File: src/rtl/pe_pkg.sv
// ============================================================================
// Module      : pe_pkg
// Description : Shared definitions for the PE sequencing controller: config
//               field offsets, derived-count widths, state encodings and
//               small arithmetic helpers. Also provides CONFIG_SIZE and
//               DATA_BITS when the build does not supply them.
// Revision    : 1.0 - initial release
// ============================================================================
`ifndef CONFIG_SIZE
`define CONFIG_SIZE 13
`endif
`ifndef DATA_BITS
`define DATA_BITS 32
`endif

`default_nettype none

package pe_pkg;

  // cfg layout: depthwise[12] rs-1[11:10] mode[9] p-1[8:7] F[6:2] q-1[1:0]
  localparam int CFG_DW_BIT   = 12;
  localparam int CFG_RS_LSB   = 10;
  localparam int CFG_MODE_BIT = 9;
  localparam int CFG_P_LSB    = 7;
  localparam int CFG_F_LSB    = 2;
  localparam int CFG_Q_LSB    = 0;

  // Dimensions are 1..4, word counts reach RS*Q+P*Q = 32, columns up to 32
  localparam int DIM_BITS = 3;
  localparam int CNT_BITS = 6;
  localparam int COL_BITS = 5;
  localparam int PW_WORDS = 4;

  typedef enum logic [2:0] {
    ST_IDLE    = 3'd0,
    ST_CFG     = 3'd1,
    ST_FILT    = 3'd2,
    ST_IFMAP   = 3'd3,
    ST_IPSUM   = 3'd4,
    ST_PWIPSUM = 3'd5,
    ST_OPSUM   = 3'd6,
    ST_DONE    = 3'd7
  } seq_state_e;

  typedef enum logic [1:0] {
    PH_IDLE = 2'd0,
    PH_WAIT = 2'd1,
    PH_HOLD = 2'd2
  } port_phase_e;

  // A stored "minus one" field turned into its real dimension
  function automatic logic [DIM_BITS-1:0] fld_plus1(input logic [1:0] f);
    return {1'b0, f} + 3'd1;
  endfunction

  // Dimension widened to the word-count width
  function automatic logic [CNT_BITS-1:0] widen(input logic [DIM_BITS-1:0] d);
    return {{(CNT_BITS-DIM_BITS){1'b0}}, d};
  endfunction

  // Product of two dimensions as a word count
  function automatic logic [CNT_BITS-1:0] mul_dim(input logic [DIM_BITS-1:0] a,
                                                  input logic [DIM_BITS-1:0] b);
    return widen(a) * widen(b);
  endfunction

endpackage

`default_nettype wire

File: src/rtl/pe_stream_port.sv
// ============================================================================
// Module      : pe_stream_port
// Description : One PE input stream. Issues a GLB read, captures the read
//               data the following cycle, then holds data/valid until the PE
//               takes the word. The parent owns pointer and word counting.
// Revision    : 1.0 - initial release
// ============================================================================
`default_nettype none

module pe_stream_port
  import pe_pkg::*;
#(
  parameter int DATA_W = `DATA_BITS
) (
  input  logic              clk,
  input  logic              rst,
  input  logic              en,
  input  logic [DATA_W-1:0] rdata,
  input  logic              ready,
  output logic              rd_req,
  output logic [DATA_W-1:0] data,
  output logic              valid,
  output logic              xfer
);

  port_phase_e       phase_q, phase_d;
  logic [DATA_W-1:0] data_q, data_d;
  logic              valid_q, valid_d;

  // Read request, capture of returned data, and hold until accepted
  always_comb begin
    phase_d = phase_q;
    data_d  = data_q;
    valid_d = valid_q;
    rd_req  = en && (phase_q == PH_IDLE);
    xfer    = valid_q && ready;
    case (phase_q)
      PH_IDLE: if (en) phase_d = PH_WAIT;
      PH_WAIT: begin
        data_d  = rdata;
        valid_d = 1'b1;
        phase_d = PH_HOLD;
      end
      PH_HOLD: if (ready) begin
        valid_d = 1'b0;
        phase_d = PH_IDLE;
      end
      default: phase_d = PH_IDLE;
    endcase
  end

  // Phase and output registers
  always_ff @(posedge clk) begin
    if (rst) begin
      phase_q <= PH_IDLE;
      data_q  <= '0;
      valid_q <= 1'b0;
    end else begin
      phase_q <= phase_d;
      data_q  <= data_d;
      valid_q <= valid_d;
    end
  end

  assign data  = data_q;
  assign valid = valid_q;

endmodule

`default_nettype wire

File: src/rtl/pe_seq_ctrl.sv
// ============================================================================
// Module      : pe_seq_ctrl
// Description : Sequences one PE pass: loads the config, streams filter,
//               ifmap and ipsum words from the GLB into the PE and writes the
//               PE results back, column by column.
//               Optional macro PE_SEQ_DW_EN adds the depthwise/pointwise path.
// Revision    : 1.0 - initial release
// ============================================================================
`default_nettype none

module pe_seq_ctrl #(
  parameter int ADDR_BITS = 16,
  parameter int CFG_BITS  = `CONFIG_SIZE
) (
  input  logic                 clk,
  input  logic                 rst,
  input  logic                 start,
  input  logic [CFG_BITS-1:0]  cfg,
  input  logic [ADDR_BITS-1:0] filter_base,
  input  logic [ADDR_BITS-1:0] ifmap_base,
  input  logic [ADDR_BITS-1:0] ipsum_base,
  input  logic [ADDR_BITS-1:0] opsum_base,
  output logic                 busy,
  output logic                 done,
  output logic                 PE_en,
  output logic [CFG_BITS-1:0]  i_config,
  output logic [31:0]          filter,
  output logic [31:0]          ifmap,
  output logic [31:0]          depthwise_ipsum,
  output logic                 filter_valid,
  output logic                 ifmap_valid,
  output logic                 depthwise_ipsum_valid,
  input  logic                 filter_ready,
  input  logic                 ifmap_ready,
  input  logic                 depthwise_ipsum_ready,
`ifdef PE_SEQ_DW_EN
  output logic [31:0]          pointwise_ipsum,
  output logic                 pointwise_ipsum_valid,
  input  logic                 pointwise_ipsum_ready,
`endif
  input  logic [31:0]          opsum,
  input  logic                 opsum_valid,
  output logic                 opsum_ready,
  output logic                 glb_req,
  output logic                 glb_we,
  output logic [ADDR_BITS-1:0] glb_addr,
  output logic [31:0]          glb_wdata,
  input  logic [31:0]          glb_rdata
);

  import pe_pkg::*;

  localparam logic [ADDR_BITS-1:0] ADDR_ONE = ADDR_BITS'(1);

  seq_state_e           state_q, state_d;
  logic [CFG_BITS-1:0]  cfg_q, cfg_d;
  logic [ADDR_BITS-1:0] filt_ptr_q, filt_ptr_d, ifmap_ptr_q, ifmap_ptr_d;
  logic [ADDR_BITS-1:0] ipsum_ptr_q, ipsum_ptr_d, opsum_ptr_q, opsum_ptr_d;
  logic [CNT_BITS-1:0]  cnt_q, cnt_d;
  logic [COL_BITS-1:0]  col_q, col_d;
  logic busy_q, busy_d, done_q, done_d, pe_en_q, pe_en_d, opsum_ready_q, opsum_ready_d;

  logic                dw;
  logic [DIM_BITS-1:0] p_dim, rs_dim, q_dim;
  logic [COL_BITS-1:0] f_fld;
  logic [CNT_BITS-1:0] filt_words, ifmap_words, ipsum_words, word_target;
  logic filt_rd, ifmap_rd, ipsum_rd, pw_rd;
  logic filt_xfer, ifmap_xfer, ipsum_xfer, pw_xfer, op_xfer;
  logic word_xfer, last_word;

  // Derived dimensions come from the latched config only
  assign p_dim  = fld_plus1(cfg_q[CFG_P_LSB +: 2]);
  assign rs_dim = fld_plus1(cfg_q[CFG_RS_LSB +: 2]);
  assign q_dim  = fld_plus1(cfg_q[CFG_Q_LSB +: 2]);
  assign f_fld  = cfg_q[CFG_F_LSB +: COL_BITS];
`ifdef PE_SEQ_DW_EN
  assign dw = cfg_q[CFG_DW_BIT];
`else
  assign dw = 1'b0;
`endif

  assign filt_words  = dw ? (mul_dim(rs_dim, q_dim) + mul_dim(p_dim, q_dim))
                          : mul_dim(p_dim, rs_dim);
  assign ifmap_words = (col_q == '0) ? widen(rs_dim) : CNT_BITS'(1);
  assign ipsum_words = dw ? widen(q_dim) : widen(p_dim);
  assign op_xfer     = opsum_valid && opsum_ready_q;

  pe_stream_port #(.DATA_W(32)) u_filt_port (
    .clk(clk), .rst(rst), .en(state_q == ST_FILT), .rdata(glb_rdata),
    .ready(filter_ready), .rd_req(filt_rd), .data(filter),
    .valid(filter_valid), .xfer(filt_xfer)
  );

  pe_stream_port #(.DATA_W(32)) u_ifmap_port (
    .clk(clk), .rst(rst), .en(state_q == ST_IFMAP), .rdata(glb_rdata),
    .ready(ifmap_ready), .rd_req(ifmap_rd), .data(ifmap),
    .valid(ifmap_valid), .xfer(ifmap_xfer)
  );

  pe_stream_port #(.DATA_W(32)) u_ipsum_port (
    .clk(clk), .rst(rst), .en(state_q == ST_IPSUM), .rdata(glb_rdata),
    .ready(depthwise_ipsum_ready), .rd_req(ipsum_rd), .data(depthwise_ipsum),
    .valid(depthwise_ipsum_valid), .xfer(ipsum_xfer)
  );

`ifdef PE_SEQ_DW_EN
  pe_stream_port #(.DATA_W(32)) u_pw_port (
    .clk(clk), .rst(rst), .en(state_q == ST_PWIPSUM), .rdata(glb_rdata),
    .ready(pointwise_ipsum_ready), .rd_req(pw_rd), .data(pointwise_ipsum),
    .valid(pointwise_ipsum_valid), .xfer(pw_xfer)
  );
`else
  assign pw_rd   = 1'b0;
  assign pw_xfer = 1'b0;
`endif

  // Next state, pointer advance and word/column counting
  always_comb begin
    state_d     = state_q;
    cfg_d       = cfg_q;
    filt_ptr_d  = filt_ptr_q;
    ifmap_ptr_d = ifmap_ptr_q;
    ipsum_ptr_d = ipsum_ptr_q;
    opsum_ptr_d = opsum_ptr_q;
    cnt_d       = cnt_q;
    col_d       = col_q;
    word_xfer   = 1'b0;
    word_target = '0;
    case (state_q)
      ST_FILT:    begin word_xfer = filt_xfer;  word_target = filt_words;  end
      ST_IFMAP:   begin word_xfer = ifmap_xfer; word_target = ifmap_words; end
      ST_IPSUM:   begin word_xfer = ipsum_xfer; word_target = ipsum_words; end
      ST_PWIPSUM: begin word_xfer = pw_xfer;    word_target = CNT_BITS'(PW_WORDS); end
      ST_OPSUM:   begin word_xfer = op_xfer;    word_target = widen(p_dim); end
      default:    ;
    endcase
    last_word = word_xfer && ((cnt_q + CNT_BITS'(1)) == word_target);
    if (word_xfer) cnt_d = last_word ? '0 : cnt_q + CNT_BITS'(1);

    case (state_q)
      ST_IDLE: if (start) begin
        state_d     = ST_CFG;
        cfg_d       = cfg;
        filt_ptr_d  = filter_base;
        ifmap_ptr_d = ifmap_base;
        ipsum_ptr_d = ipsum_base;
        opsum_ptr_d = opsum_base;
        cnt_d       = '0;
        col_d       = '0;
      end
      ST_CFG: state_d = ST_FILT;
      ST_FILT: begin
        if (word_xfer) filt_ptr_d = filt_ptr_q + ADDR_ONE;
        if (last_word) state_d = ST_IFMAP;
      end
      ST_IFMAP: begin
        if (word_xfer) ifmap_ptr_d = ifmap_ptr_q + ADDR_ONE;
        if (last_word) state_d = ST_IPSUM;
      end
      ST_IPSUM: begin
        if (word_xfer) ipsum_ptr_d = ipsum_ptr_q + ADDR_ONE;
        if (last_word) state_d = dw ? ST_PWIPSUM : ST_OPSUM;
      end
      // Pointwise words sit directly after the depthwise ipsum words
      ST_PWIPSUM: begin
        if (word_xfer) ipsum_ptr_d = ipsum_ptr_q + ADDR_ONE;
        if (last_word) state_d = ST_OPSUM;
      end
      ST_OPSUM: begin
        if (word_xfer) opsum_ptr_d = opsum_ptr_q + ADDR_ONE;
        if (last_word) begin
          col_d   = col_q + COL_BITS'(1);
          state_d = (col_q == f_fld) ? ST_DONE : ST_IFMAP;
        end
      end
      ST_DONE: begin
        state_d = ST_IDLE;
        cfg_d   = '0;
      end
      default: state_d = ST_IDLE;
    endcase

    busy_d        = (state_d != ST_IDLE);
    done_d        = (state_d == ST_DONE);
    pe_en_d       = (state_d == ST_CFG);
    opsum_ready_d = (state_d == ST_OPSUM);
  end

  // Controller registers; all outputs register from the next state
  always_ff @(posedge clk) begin
    if (rst) begin
      state_q       <= ST_IDLE;
      cfg_q         <= '0;
      filt_ptr_q    <= '0;
      ifmap_ptr_q   <= '0;
      ipsum_ptr_q   <= '0;
      opsum_ptr_q   <= '0;
      cnt_q         <= '0;
      col_q         <= '0;
      busy_q        <= 1'b0;
      done_q        <= 1'b0;
      pe_en_q       <= 1'b0;
      opsum_ready_q <= 1'b0;
    end else begin
      state_q       <= state_d;
      cfg_q         <= cfg_d;
      filt_ptr_q    <= filt_ptr_d;
      ifmap_ptr_q   <= ifmap_ptr_d;
      ipsum_ptr_q   <= ipsum_ptr_d;
      opsum_ptr_q   <= opsum_ptr_d;
      cnt_q         <= cnt_d;
      col_q         <= col_d;
      busy_q        <= busy_d;
      done_q        <= done_d;
      pe_en_q       <= pe_en_d;
      opsum_ready_q <= opsum_ready_d;
    end
  end

  // GLB port: result writes and the single active stream's read
  always_comb begin
    glb_req   = 1'b0;
    glb_we    = 1'b0;
    glb_addr  = '0;
    glb_wdata = '0;
    if (op_xfer) begin
      glb_req   = 1'b1;
      glb_we    = 1'b1;
      glb_addr  = opsum_ptr_q;
      glb_wdata = opsum;
    end else if (filt_rd) begin
      glb_req  = 1'b1;
      glb_addr = filt_ptr_q;
    end else if (ifmap_rd) begin
      glb_req  = 1'b1;
      glb_addr = ifmap_ptr_q;
    end else if (ipsum_rd || pw_rd) begin
      glb_req  = 1'b1;
      glb_addr = ipsum_ptr_q;
    end
  end

  assign busy        = busy_q;
  assign done        = done_q;
  assign PE_en       = pe_en_q;
  assign i_config    = cfg_q;
  assign opsum_ready = opsum_ready_q;

endmodule

`default_nettype wire
File: config.mk
export PLATFORM = asap7
export DESIGN_NAME = pe_seq_ctrl
export DESIGN_NICKNAME = d
export VERILOG_FILES = /design/src/rtl/pe_pkg.sv /design/src/rtl/pe_stream_port.sv /design/src/rtl/pe_seq_ctrl.sv
export SDC_FILE = /design/constraint.sdc
export NUM_CORES = 1
export LEC_CHECK = 0
export BUFFER_PORTS_ARGS = -buffer_cell BUFx2_ASAP7_75t_R
export CAP_MARGIN = 20
export CORE_MARGIN = 2
export CORE_UTILIZATION = 59
export CORNER = BC
export CTS_BUF_LIST = BUFx8_ASAP7_75t_R BUFx16f_ASAP7_75t_R
export CTS_CLUSTER_DIAMETER = 50
export DETAILED_ROUTE_END_ITERATION = 6
export GPL_TIMING_DRIVEN = 0
export PLACE_DENSITY = 0.95
export SYNTH_ARGS = -nofsm -noshare
export SYNTH_HDL_FRONTEND = slang
export SYNTH_SLANG_ARGS = --single-unit
File: constraint.sdc
# times in ps, capacitances in fF
create_clock -name clk -period 860 [get_ports clk]
set_input_delay 215 -clock clk [delete_from_list [all_inputs] [get_ports clk]]
set_output_delay 215 -clock clk [all_outputs]
set_load 2 [all_outputs]
Word-level counts from Yosys, hierarchy flattened

Cells that the tools add are included.

$add $sub $neg: 8
Multiply operators: 1
Eq/ne operators: 30
Mux-type cells: 56
Reduce and logical (&&, ||, !) cells: 36

Operators by type and width:

| cell                    | number |
|---|---|
| $mux W16                | 12 |
| $pmux W16 S2            | 4 |
| $add A16 B1 Y16 const B | 4 |
| $mux W32                | 1 |
| $pmux W13 S2            | 1 |
| $mux W6                 | 4 |
| $pmux W6 S4             | 1 |
| $mux W3                 | 7 |
| $pmux W3 S7             | 1 |
| $eq A3 B3 Y1 const B    | 6 |
| $pmux W2 S3             | 3 |
| $ne A2 B2 Y1 const B    | 8 |
| $reduce_bool A2 Y1      | 8 |
| $reduce_and A3 Y1       | 5 |
| $reduce_and A2 Y1       | 7 |
| $mux W13                | 1 |
| $mux W2                 | 6 |
| $mux W5                 | 2 |
| $pmux W5 S2             | 1 |
| $logic_and A1 B1 Y1     | 8 |
| $mux W1                 | 8 |
| $ne A2 B1 Y1 const B    | 4 |
| $add A2 B1 Y3 const B   | 2 |
| $add A6 B1 Y6 const B   | 1 |
| 15 further kinds        | 26 |

Register bits after elaboration: 200
Input port bits: 148
Output and inout bits: 166
Logic and storage cells: 152

Longest topological paths before layout

Gate-level depths: netlist of the first run.

Depth in word-level cells: 9
Depth in mapped cells: 11
Depth with buffers taken out: 8

Modules after synthesis

A second synthesis of the first run with hierarchy kept.

Cells, all modules: 1375
Area, all modules: 163.675 µm²

Modules (own cells, without submodules):

| module         | times used | cells an instance | area an instance (µm²) | seq. area each (µm²) |
|---|---|---|---|---|
| pe_seq_ctrl    | 1          | 904               | 101.346                | 27.702 |
| pe_stream_port | 3          | 157               | 20.776                 | 10.206 |

Worst setup path before layout of the first run

Ideal clock, no wire load.

Path type: input port to output port
From: input opsum_valid
To: output glb_addr[14]
Arrival: 296.2 ps
Required time: 645.0 ps
Setup slack: 348.8 ps
Stages: 3
Path buffers: 1
Path through: NAND2x1 -> BUFx2 -> OA21x2

Cells in the longest elaborated chain, start to end: 2

Ends and longest elaborated chain:

| what                | RTL line           | text |
|---|---|---|
| start, declared     | pe_seq_ctrl.sv:42  | `input logic opsum_valid,` |
| $logic_and A1 B1 Y1 | pe_seq_ctrl.sv:86  | `assign op_xfer = opsum_valid && opsum_ready_q;` |
| $mux W16            | pe_seq_ctrl.sv:226 | `if (op_xfer) begin` |
| end, declared       | pe_seq_ctrl.sv:46  | `output logic [ADDR_BITS-1:0] glb_addr,` |

No other way between the ends.

Final worst setup path of the first run

Same ends and word-level chain as after synthesis.

==> impl_metrics.json, run 1 <==
{
  "maxSlewViolCount": 0,
  "critPathSlowestCell": "BUFx2",
  "skew_ps": 6.32,
  "fin_nets": 1820,
  "peakVddDrop_uv": 4730,
  "gr-total-overflow": 0,
  "end_kind": "output pin",
  "tightestPinTransition_ps": 86.2,
  "synth_xor_area_share_pct": 1.69,
  "leakagePower_nw": 130,
  "dp_hpwl_mm": 3.77,
  "worstPathRequired_ps": 645,
  "drt_iter0_drc": 352,
  "start_kind": "input pin",
  "final.period_utilization_pct": 65.1,
  "synth_comb_area_leader": "compound AO/OA/AOI/OAI gates",
  "crit_family": "buffers and inverters",
  "io_buffer_count": 312,
  "num_antenna_cells": 0,
  "core-area_um2": 267,
  "post_cts.repair.setup_buffers": 0,
  "slew_headroom_pct": 73.1,
  "powerDensity_mw_per_mm2": 7580,
  "cts_resized": 0,
  "pin_count": 314,
  "fmax_mhz": 1790,
  "hp-class": "reg -> reg",
  "synth-async-reset-ratio_pct": 0,
  "cp_common_cell": "BUFx2",
  "synth.distinct_cells": 35,
  "layout_common_cells": "426 x BUFx2, 200 x DFFHQNx1, 195 x INVx1",
  "clkSinkCount": 200,
  "syn_to_final_growth_pct": 22.9,
  "status": "finished clean",
  "initial_core_util_pct": 60.5,
  "grt_use_total_pct": 13.2,
  "p_total_mw": 1.51,
  "routedWlPerCell_um": 2.71,
  "vias": 14800,
  "finalInstanceArea_um2": 198,
  "layout_commonest_cell": "BUFx2",
  "cts_max_path_buffers": 2,
  "placed_area_um2": 188,
  "synth-compound-area-share_pct": 34.5,
  "rsz0062_at_grt": "no",
  "numCtsBuffers": 17,
  "final-setup-viol-count": 0,
  "cts_tree": "done",
  "wirelength_mm": 4.89,
  "rows": 60,
  "r2r-start": "state_q[1]$_SDFF_PP0_",
  "synth_warnings": 1,
  "cp.buffers_inverters": 3,
  "crit_type": "in -> out",
  "gp_congestion": 0.649,
  "layout-drive-gt1-share_pct": 42.6,
  "wl_m2_mm": 1.50,
  "hold_viol": 0,
  "m4_length_um": 941,
  "grt_pass1_vias": 13100,
  "crit_chain": "BUFx2, NAND2x1, BUFx2, OA21x2, BUFx2",
  "route.detailed.drc": 0,
  "crit_arrival_ps": 345,
  "cpPeakStageDelay_ps": 38,
  "fin_util_pct": 74.4,
  "min_period_ps": 560,
  "grt_max_degree": 26,
  "yosysSeqAreaShare_pct": 36.1,
  "syn_inst": 1341,
  "firstDrtPassIters": 4,
  "netlist_area_um2": 161,
  "synthAdderAreaFrac_pct": 0,
  "maxCapViolCount": 0,
  "synth_fp_nets": 1489,
  "die_width_um": 20.5,
  "htree_num_levels": 4,
  "synth-seq-cells": 200,
  "routed_via_density": 8.21,
  "dieHeight_um": 20.5,
  "synth_area_per_cell_um2": 0.120,
  "dr_wl_m3_mm": 2.21,
  "ys.flop_type": "DFFHQNx1",
  "hp-start": "col_q[3]$_SDFFE_PP0P_",
  "die_area_um2": 422,
  "nFillCells": 1128,
  "path_clk_slew_ps": 15,
  "root_buffer": "BUFx8",
  "crit_path_max_fanout": 10,
  "finalSetupTns_ps": 0,
  "clkLatencyLatePin_ps": 64,
  "yosys.area_share.simple_pct": 17.1,
  "postCtsHoldBufs": 0,
  "crit_path_start": "opsum_valid",
  "grt_pass1_wl_mm": 7.25,
  "drt.antenna.violating_nets": 0
}
-- area by class of cell --
type / count / area, um^2 / area share (%)
buffer: 116 / 8.54 / 4.31
tap: 120 / 3.50 / 1.76
multi-input combinational: 830 / 86.1 / 43.4
clock buffer: 17 / 5.31 / 2.67
timing repair buffer: 312 / 22.7 / 11.5
clock inverter: 15 / 5.47 / 2.75
sequential: 200 / 58.3 / 29.4
inverter: 195 / 8.53 / 4.30
-- report_power, final --
part           total (mW)  leakage [nW]  internal, mW  switching, mW
Sequential          0.503          32.7         0.459         0.0446
Combinational       0.590          89.1         0.276          0.314
Clock               0.412          7.98         0.207          0.205
Total                1.51           130         0.942          0.563
-- stage by stage --
| stage | setup WS [ps] | instances | hold slack (ps) |
|---|---|---|---|
| final | 300 | 1805 | 43.7 |
| after global routing | 296 | 1805 | 46.0 |
| after CTS | 302 | 1805 | 43.3 |
| after detailed placement | 304 | 1773 | 43.2 |
| after global placement | 304 | 1773 | 41.7 |
| after floorplan | 349 | 1341 | 40.5 |
-- cell usage after synthesis, types with 7 or more instances --
cell / count / area share [%]
AND2x2: 42 / 2.3
AND3x1: 70 / 3.8
AO21x1: 189 / 10
AO221x1: 16 / 1.4
AO22x1: 32 / 2.6
AO32x1: 10 / 0.72
AOI21x1: 45 / 3.3
BUFx2: 114 / 5.1
DFFHQNx1: 200 / 36
INVx1: 195 / 5.3
NAND2x1: 47 / 2.5
NOR2x1: 46 / 2.5
OA211x2: 116 / 8.4
OA21x2: 45 / 2.8
OA222x2: 16 / 1.7
OAI21x1: 24 / 1.7
OAI22x1: 7 / 0.63
OR2x2: 17 / 0.92
OR3x1: 41 / 2.2
OR4x1: 22 / 1.4
XOR2x2: 11 / 1.1
-- cell families after synthesis --
family / after synthesis
buffers and inverters: 311
AO/OA/AOI/OAI: 508
flip-flops: 200
XOR/XNOR: 17
AND/OR/NAND/NOR: 305
-- state kept, by name, indices dropped and copies added (netlist names), 2 cells and up --
register,flops
opsum_ptr_q,16
u_ifmap_port.data,32
ifmap_ptr_q,16
ipsum_ptr_q,16
filt_ptr_q,16
u_ipsum_port.data,32
u_ipsum_port.phase_q,2
u_filt_port.data,32
u_filt_port.phase_q,2
u_ifmap_port.phase_q,2
state_q,3
cnt_q,6
i_config,13
col_q,5
-- path summary, 6_finish.rpt --
kind / endpoint / slack, ps / cells after the start
worst max-delay path: glb_addr[14] / 300 / 5
worst min-delay path: col_q[3]$_SDFFE_PP0P_ / 44 / 1
worst max register to register: done$_SDFF_PP0_ / 541 / 10
worst min register to register: col_q[3]$_SDFFE_PP0P_ / 44 / 1
-- metal layers --
metal | global-route usage, % | vias up | part of all wire (%)
M1 | - | 5358 | -
M2 | 28.1 | 7618 | 31
M3 | 25.5 | 1605 | 45
M4 | 7.05 | 226 | 19
M5 | 4.16 | 10 | 4.6
M6 | 0 | 0 | 0.12
M7 | 0 | - | 0
(Power assumes the default switching activity.)
==> run 2: changes to the inputs <==
--- a/config.mk
+++ b/config.mk
@@ -8,13 +8,13 @@
 export BUFFER_PORTS_ARGS = -buffer_cell BUFx2_ASAP7_75t_R
 export CAP_MARGIN = 20
 export CORE_MARGIN = 2
-export CORE_UTILIZATION = 59
+export CORE_UTILIZATION = 50
 export CORNER = BC
 export CTS_BUF_LIST = BUFx8_ASAP7_75t_R BUFx16f_ASAP7_75t_R
 export CTS_CLUSTER_DIAMETER = 50
 export DETAILED_ROUTE_END_ITERATION = 6
 export GPL_TIMING_DRIVEN = 0
-export PLACE_DENSITY = 0.95
+export PLACE_DENSITY = 0.86
 export SYNTH_ARGS = -nofsm -noshare
 export SYNTH_HDL_FRONTEND = slang
 export SYNTH_SLANG_ARGS = --single-unit
==> constraint.sdc (replaced) <==
# times in ps, capacitances in fF
create_clock -name clk -period 460 [get_ports clk]
set_input_delay 115 -clock clk [delete_from_list [all_inputs] [get_ports clk]]
set_output_delay 115 -clock clk [all_outputs]
set_load 2 [all_outputs]
==> impl_metrics.json, run 2 (synthesized netlist as in run 1, its figures left out) <==
{
  "powerDensity_mw_per_mm2": 14200,
  "final-setup-viol-count": 0,
  "grt_pass1_vias": 12900,
  "m4_usage_pct": 5.42,
  "maxCapViolCount": 0,
  "crit_type": "reg -> out",
  "fin_util_pct": 63.2,
  "cts_max_path_buffers": 2,
  "wl_m2_mm": 1.63,
  "wirelength_mm": 4.94,
  "m4_length_um": 781,
  "hp-class": "reg -> reg",
  "busiest_layer": "M2",
  "cts_resized": 0,
  "drt_iter0_drc": 358,
  "firstDrtPassIters": 4,
  "clkLatencyLatePin_ps": 65,
  "min_period_ps": 442,
  "die_width_um": 22.0,
  "layout_common_cells": "426 x BUFx2, 200 x DFFHQNx1, 195 x INVx1",
  "drt.antenna.violating_nets": 0,
  "dieHeight_um": 22.0,
  "start_kind": "flop",
  "hold_viol": 0,
  "fmax_mhz": 2260,
  "crit_path_start": "state_q[1]$_SDFF_PP0_",
  "layout-drive-gt1-share_pct": 42.6,
  "htree_num_levels": 4,
  "dp_hpwl_mm": 3.88,
  "fin_nets": 1820,
  "place_ws_ps": 86.8,
  "tightestPinTransition_ps": 86.8,
  "rows": 65,
  "syn_to_final_growth_pct": 22.8,
  "routed_via_density": 7.98,
  "path_clk_slew_ps": 15,
  "cts_tree": "done",
  "crit_arrival_ps": 327,
  "post_cts.repair.setup_buffers": 0,
  "die_area_um2": 483,
  "status": "finished clean",
  "end_kind": "output pin",
  "gr-total-overflow": 0,
  "initial_core_util_pct": 51.5,
  "grt_pass1_wl_mm": 7.24,
  "crit_path_max_fanout": 10,
  "grt_max_degree": 24,
  "r2r-start": "state_q[1]$_SDFF_PP0_",
  "worstPathRequired_ps": 345,
  "peakVddDrop_uv": 6360,
  "layout_commonest_cell": "BUFx2",
  "leakagePower_nw": 130,
  "rsz0062_at_grt": "no",
  "route.detailed.drc": 0,
  "nFillCells": 1545,
  "finalInstanceArea_um2": 198,
  "placed_area_um2": 188,
  "maxSlewViolCount": 0,
  "postCtsHoldBufs": 0,
  "root_buffer": "BUFx8",
  "fin_ws_ps": 17.8,
  "finalSetupTns_ps": 0,
  "pin_count": 314,
  "core-area_um2": 314,
  "io_buffer_count": 312,
  "skew_ps": 8.21,
  "vias": 14500,
  "gp_congestion": 0.640,
  "grt_use_total_pct": 11.8,
  "m3_usage_pct": 22.3,
  "clkSinkCount": 200,
  "dr_wl_m3_mm": 2.21,
  "final.period_utilization_pct": 96.1,
  "hp-start": "col_q[3]$_SDFFE_PP0P_",
  "num_antenna_cells": 0,
  "slew_headroom_pct": 72.9,
  "finalHoldWorstSlack_ps": 42.9,
  "numCtsBuffers": 17,
  "m2_usage_pct": 25.6,
  "routedWlPerCell_um": 2.72
}
## run 2: area by class of cell
| type | instances | area, um^2 | share of cell area, % |
|---|---|---|---|
| clock inverter | 13 | 4.34 | 2.19 |
| timing repair buffer | 312 | 22.7 | 11.5 |
| clock buffer | 19 | 5.95 | 3.00 |
| sequential | 200 | 58.3 | 29.4 |
| inverter | 195 | 8.53 | 4.30 |
| tap | 130 | 3.79 | 1.91 |
| buffer | 116 | 8.54 | 4.31 |
| multi-input combinational | 830 | 86.1 | 43.4 |
## run 2: metal layers
metal	up-vias	part of all wire (%)
M1	5358	-
M2	7563	33
M3	1307	45
M4	253	16
M5	6	6.3
M6	0	0
M7	-	0
## run 2: power breakdown
group	internal [mW]	switching, mW	leakage [nW]	total [mW]
sequential	0.858	0.0837	32.7	0.942
combinational	0.517	0.585	89.1	1.10
clock	0.414	0.357	8.06	0.771
## run 2: final timing paths
kind                                               to  slack [ps]  cells after the start
worst max-delay path                      glb_addr[7]          18                     10
worst min-delay path            col_q[3]$_SDFFE_PP0P_          43                      1
worst max register to register        done$_SDFF_PP0_         146                     10
worst min register to register  col_q[3]$_SDFFE_PP0P_          43                      1
## run 2: critical path, stage by stage, from the launching register on
cell and delay (ps):
DFFHQNx1 36, BUFx2 23, INVx1 13, BUFx3 22, NAND2x1 39, OR3x1 22, BUFx2 22, BUFx2 27
OA222x2 31, AOI21x1 8, BUFx2 19
## run 2: metrics by stage
stage               power (mW)  instances
floorplan                 1.81       1341
global placement          2.03       1783
detailed placement        2.05       1783
CTS                       2.80       1815
global route              2.88       1815
finish                    2.81       1815
==> run 3: changes to the inputs <==
--- a/config.mk
+++ b/config.mk
@@ -7,8 +7,10 @@
 export LEC_CHECK = 0
 export BUFFER_PORTS_ARGS = -buffer_cell BUFx2_ASAP7_75t_R
 export CAP_MARGIN = 20
+export CELL_PAD_IN_SITES_DETAIL_PLACEMENT = 2
+export CELL_PAD_IN_SITES_GLOBAL_PLACEMENT = 2
 export CORE_MARGIN = 2
-export CORE_UTILIZATION = 50
+export CORE_UTILIZATION = 31
 export CORNER = BC
 export CTS_BUF_LIST = BUFx8_ASAP7_75t_R BUFx16f_ASAP7_75t_R
 export CTS_CLUSTER_DIAMETER = 50
==> impl_metrics.json, run 3 (synthesized netlist as in run 1, its figures left out) <==
{
  "status": "finished clean",
  "skew_ps": 8.03,
  "regToRegSetupSlack_ps": 140,
  "grt_max_degree": 25,
  "leakagePower_nw": 130,
  "drt.antenna.violating_nets": 0,
  "placed_area_um2": 189,
  "dieHeight_um": 26.8,
  "vias": 14600,
  "num_antenna_cells": 0,
  "io_buffer_count": 312,
  "cts_tree": "done",
  "powerDensity_mw_per_mm2": 14200,
  "crit_arrival_ps": 324,
  "cp_common_cell": "BUFx2",
  "r2r_end": "cnt_q[3]$_SDFF_PP0_",
  "cp.buffers_inverters": 6,
  "cp.depth": 10,
  "end_kind": "output pin",
  "peakVddDrop_uv": 5080,
  "rows": 83,
  "fmax_mhz": 2280,
  "routedWlPerCell_um": 3.20,
  "numCtsBuffers": 17,
  "firstDrtPassIters": 4,
  "crit_chain": "BUFx2, BUFx2, AND2x2, INVx1, OR4x1, BUFx2, BUFx2, OA222x2, AOI21x1, BUFx2",
  "m3_usage_pct": 17.6,
  "crit_path_start": "state_q[1]$_SDFF_PP0_",
  "m4_usage_pct": 4.47,
  "grt_pass1_wl_mm": 8.56,
  "crit_end": "glb_addr[0]",
  "route.detailed.drc": 0,
  "start_kind": "flop",
  "wirelength_mm": 5.93,
  "worstPathRequired_ps": 345,
  "fin_nets": 1820,
  "grt_use_total_pct": 9.66,
  "maxSlewViolCount": 0,
  "die_width_um": 26.8,
  "core-area_um2": 509,
  "finalSetupTns_ps": 0,
  "grt_pass1_vias": 13900,
  "rsz0062_at_grt": "no",
  "critPathSlowestCell": "DFFHQNx1",
  "htree_num_levels": 4,
  "die_area_um2": 719,
  "final.period_utilization_pct": 95.4,
  "syn_to_final_growth_pct": 23.3,
  "gp_congestion": 0.594,
  "slew_headroom_pct": 72.0,
  "r2r-start": "state_q[1]$_SDFF_PP0_",
  "tightestPinTransition_ps": 89.5,
  "m2_usage_pct": 21.1,
  "crit_type": "reg -> out",
  "path_clk_slew_ps": 16,
  "crit_family": "buffers and inverters",
  "crit_path_max_fanout": 10,
  "cts_max_path_buffers": 2,
  "clkSinkCount": 200,
  "hold_viol": 0,
  "routed_via_density": 7.88,
  "pin_count": 314,
  "dp_hpwl_mm": 4.74,
  "min_period_ps": 439,
  "layout-drive-gt1-share_pct": 42.7,
  "layout_commonest_cell": "BUFx2",
  "finalInstanceArea_um2": 199,
  "maxCapViolCount": 0,
  "reg2regPathDepth": 10,
  "initial_core_util_pct": 31.7,
  "busiest_layer": "M2",
  "cpPeakStageDelay_ps": 36,
  "root_buffer": "BUFx8",
  "clkLatencyLatePin_ps": 66,
  "hp-class": "reg -> reg",
  "layout_common_cells": "426 x BUFx2, 200 x DFFHQNx1, 194 x INVx1",
  "gr-total-overflow": 0,
  "hp-start": "col_q[3]$_SDFFE_PP0P_",
  "final-setup-viol-count": 0,
  "drt_iter0_drc": 227
}
[run 3: worst reg2reg max path: stages, from the launching register on]
cell and delay [ps]:
DFFHQNx1 34, BUFx2 24, INVx1 15, BUFx3 24, AND3x1 31, AND4x1 24
OR4x1 13, AOI211x1 44, NAND2x1 56, AND2x2 26, AO22x1 18
[run 3: per-stage QoR]
stage / power [mW] / hold slack (ps) / instances / util, % / setup WS (ps)
after global routing: 2.90 / 45.7 / 1851 / 39.1 / 7.38
after floorplan: 1.81 / 40.5 / 1341 / - / 129
after global placement: 2.06 / 42.2 / 1819 / 37.1 / 78.3
after detailed placement: 2.08 / 43.6 / 1819 / 37.1 / 77.9
final: 2.83 / 43.9 / 1851 / 39.1 / 21.1
after CTS: 2.83 / 43.8 / 1851 / 39.0 / 7.90
[run 3: what timing repair did]
item                                    4_1_cts  5_1_grt
resized for setup                             0        2
setup buffers                                 0        0
hold buffers                                  0        0
endpoints found under the setup margin        0        3
[run 3: how the worst min path moves through the flow]
stage / cells past startpoint / endpoint / slack (ps)
6_report: 1 / col_q[3]$_SDFFE_PP0P_ / 44
5_1_grt: 1 / col_q[3]$_SDFFE_PP0P_ / 46
4_1_cts: 1 / col_q[3]$_SDFFE_PP0P_ / 44
3_5_place_dp: 1 / col_q[3]$_SDFFE_PP0P_ / 44
3_3_place_gp: 1 / col_q[3]$_SDFFE_PP0P_ / 42
2_1_floorplan: 1 / col_q[3]$_SDFFE_PP0P_ / 41
[run 3: cell type report]
| class | count | area, um^2 |
|---|---|---|
| timing repair buffer | 312 | 22.7 |
| fill | 3128 | 310 |
| multi-input combinational | 830 | 86.1 |
| clock inverter | 15 | 4.58 |
| sequential | 200 | 58.3 |
| tap | 166 | 4.84 |
| inverter | 195 | 8.54 |
| buffer | 116 | 8.54 |
| clock buffer | 17 | 5.31 |
[run 3: power breakdown]
group          internal, mW  switching (mW)  total, mW
Combinational         0.517           0.604       1.12
Clock                 0.383           0.377      0.759
Sequential            0.858          0.0869      0.945
Total                  1.76            1.07       2.83
[run 3: metal layers]
metal	share of wire (%)	routed length, um
M4	12	690
M2	39	2300
M6	0.051	3
M7	0	0
M5	6.1	361
M3	43	2580
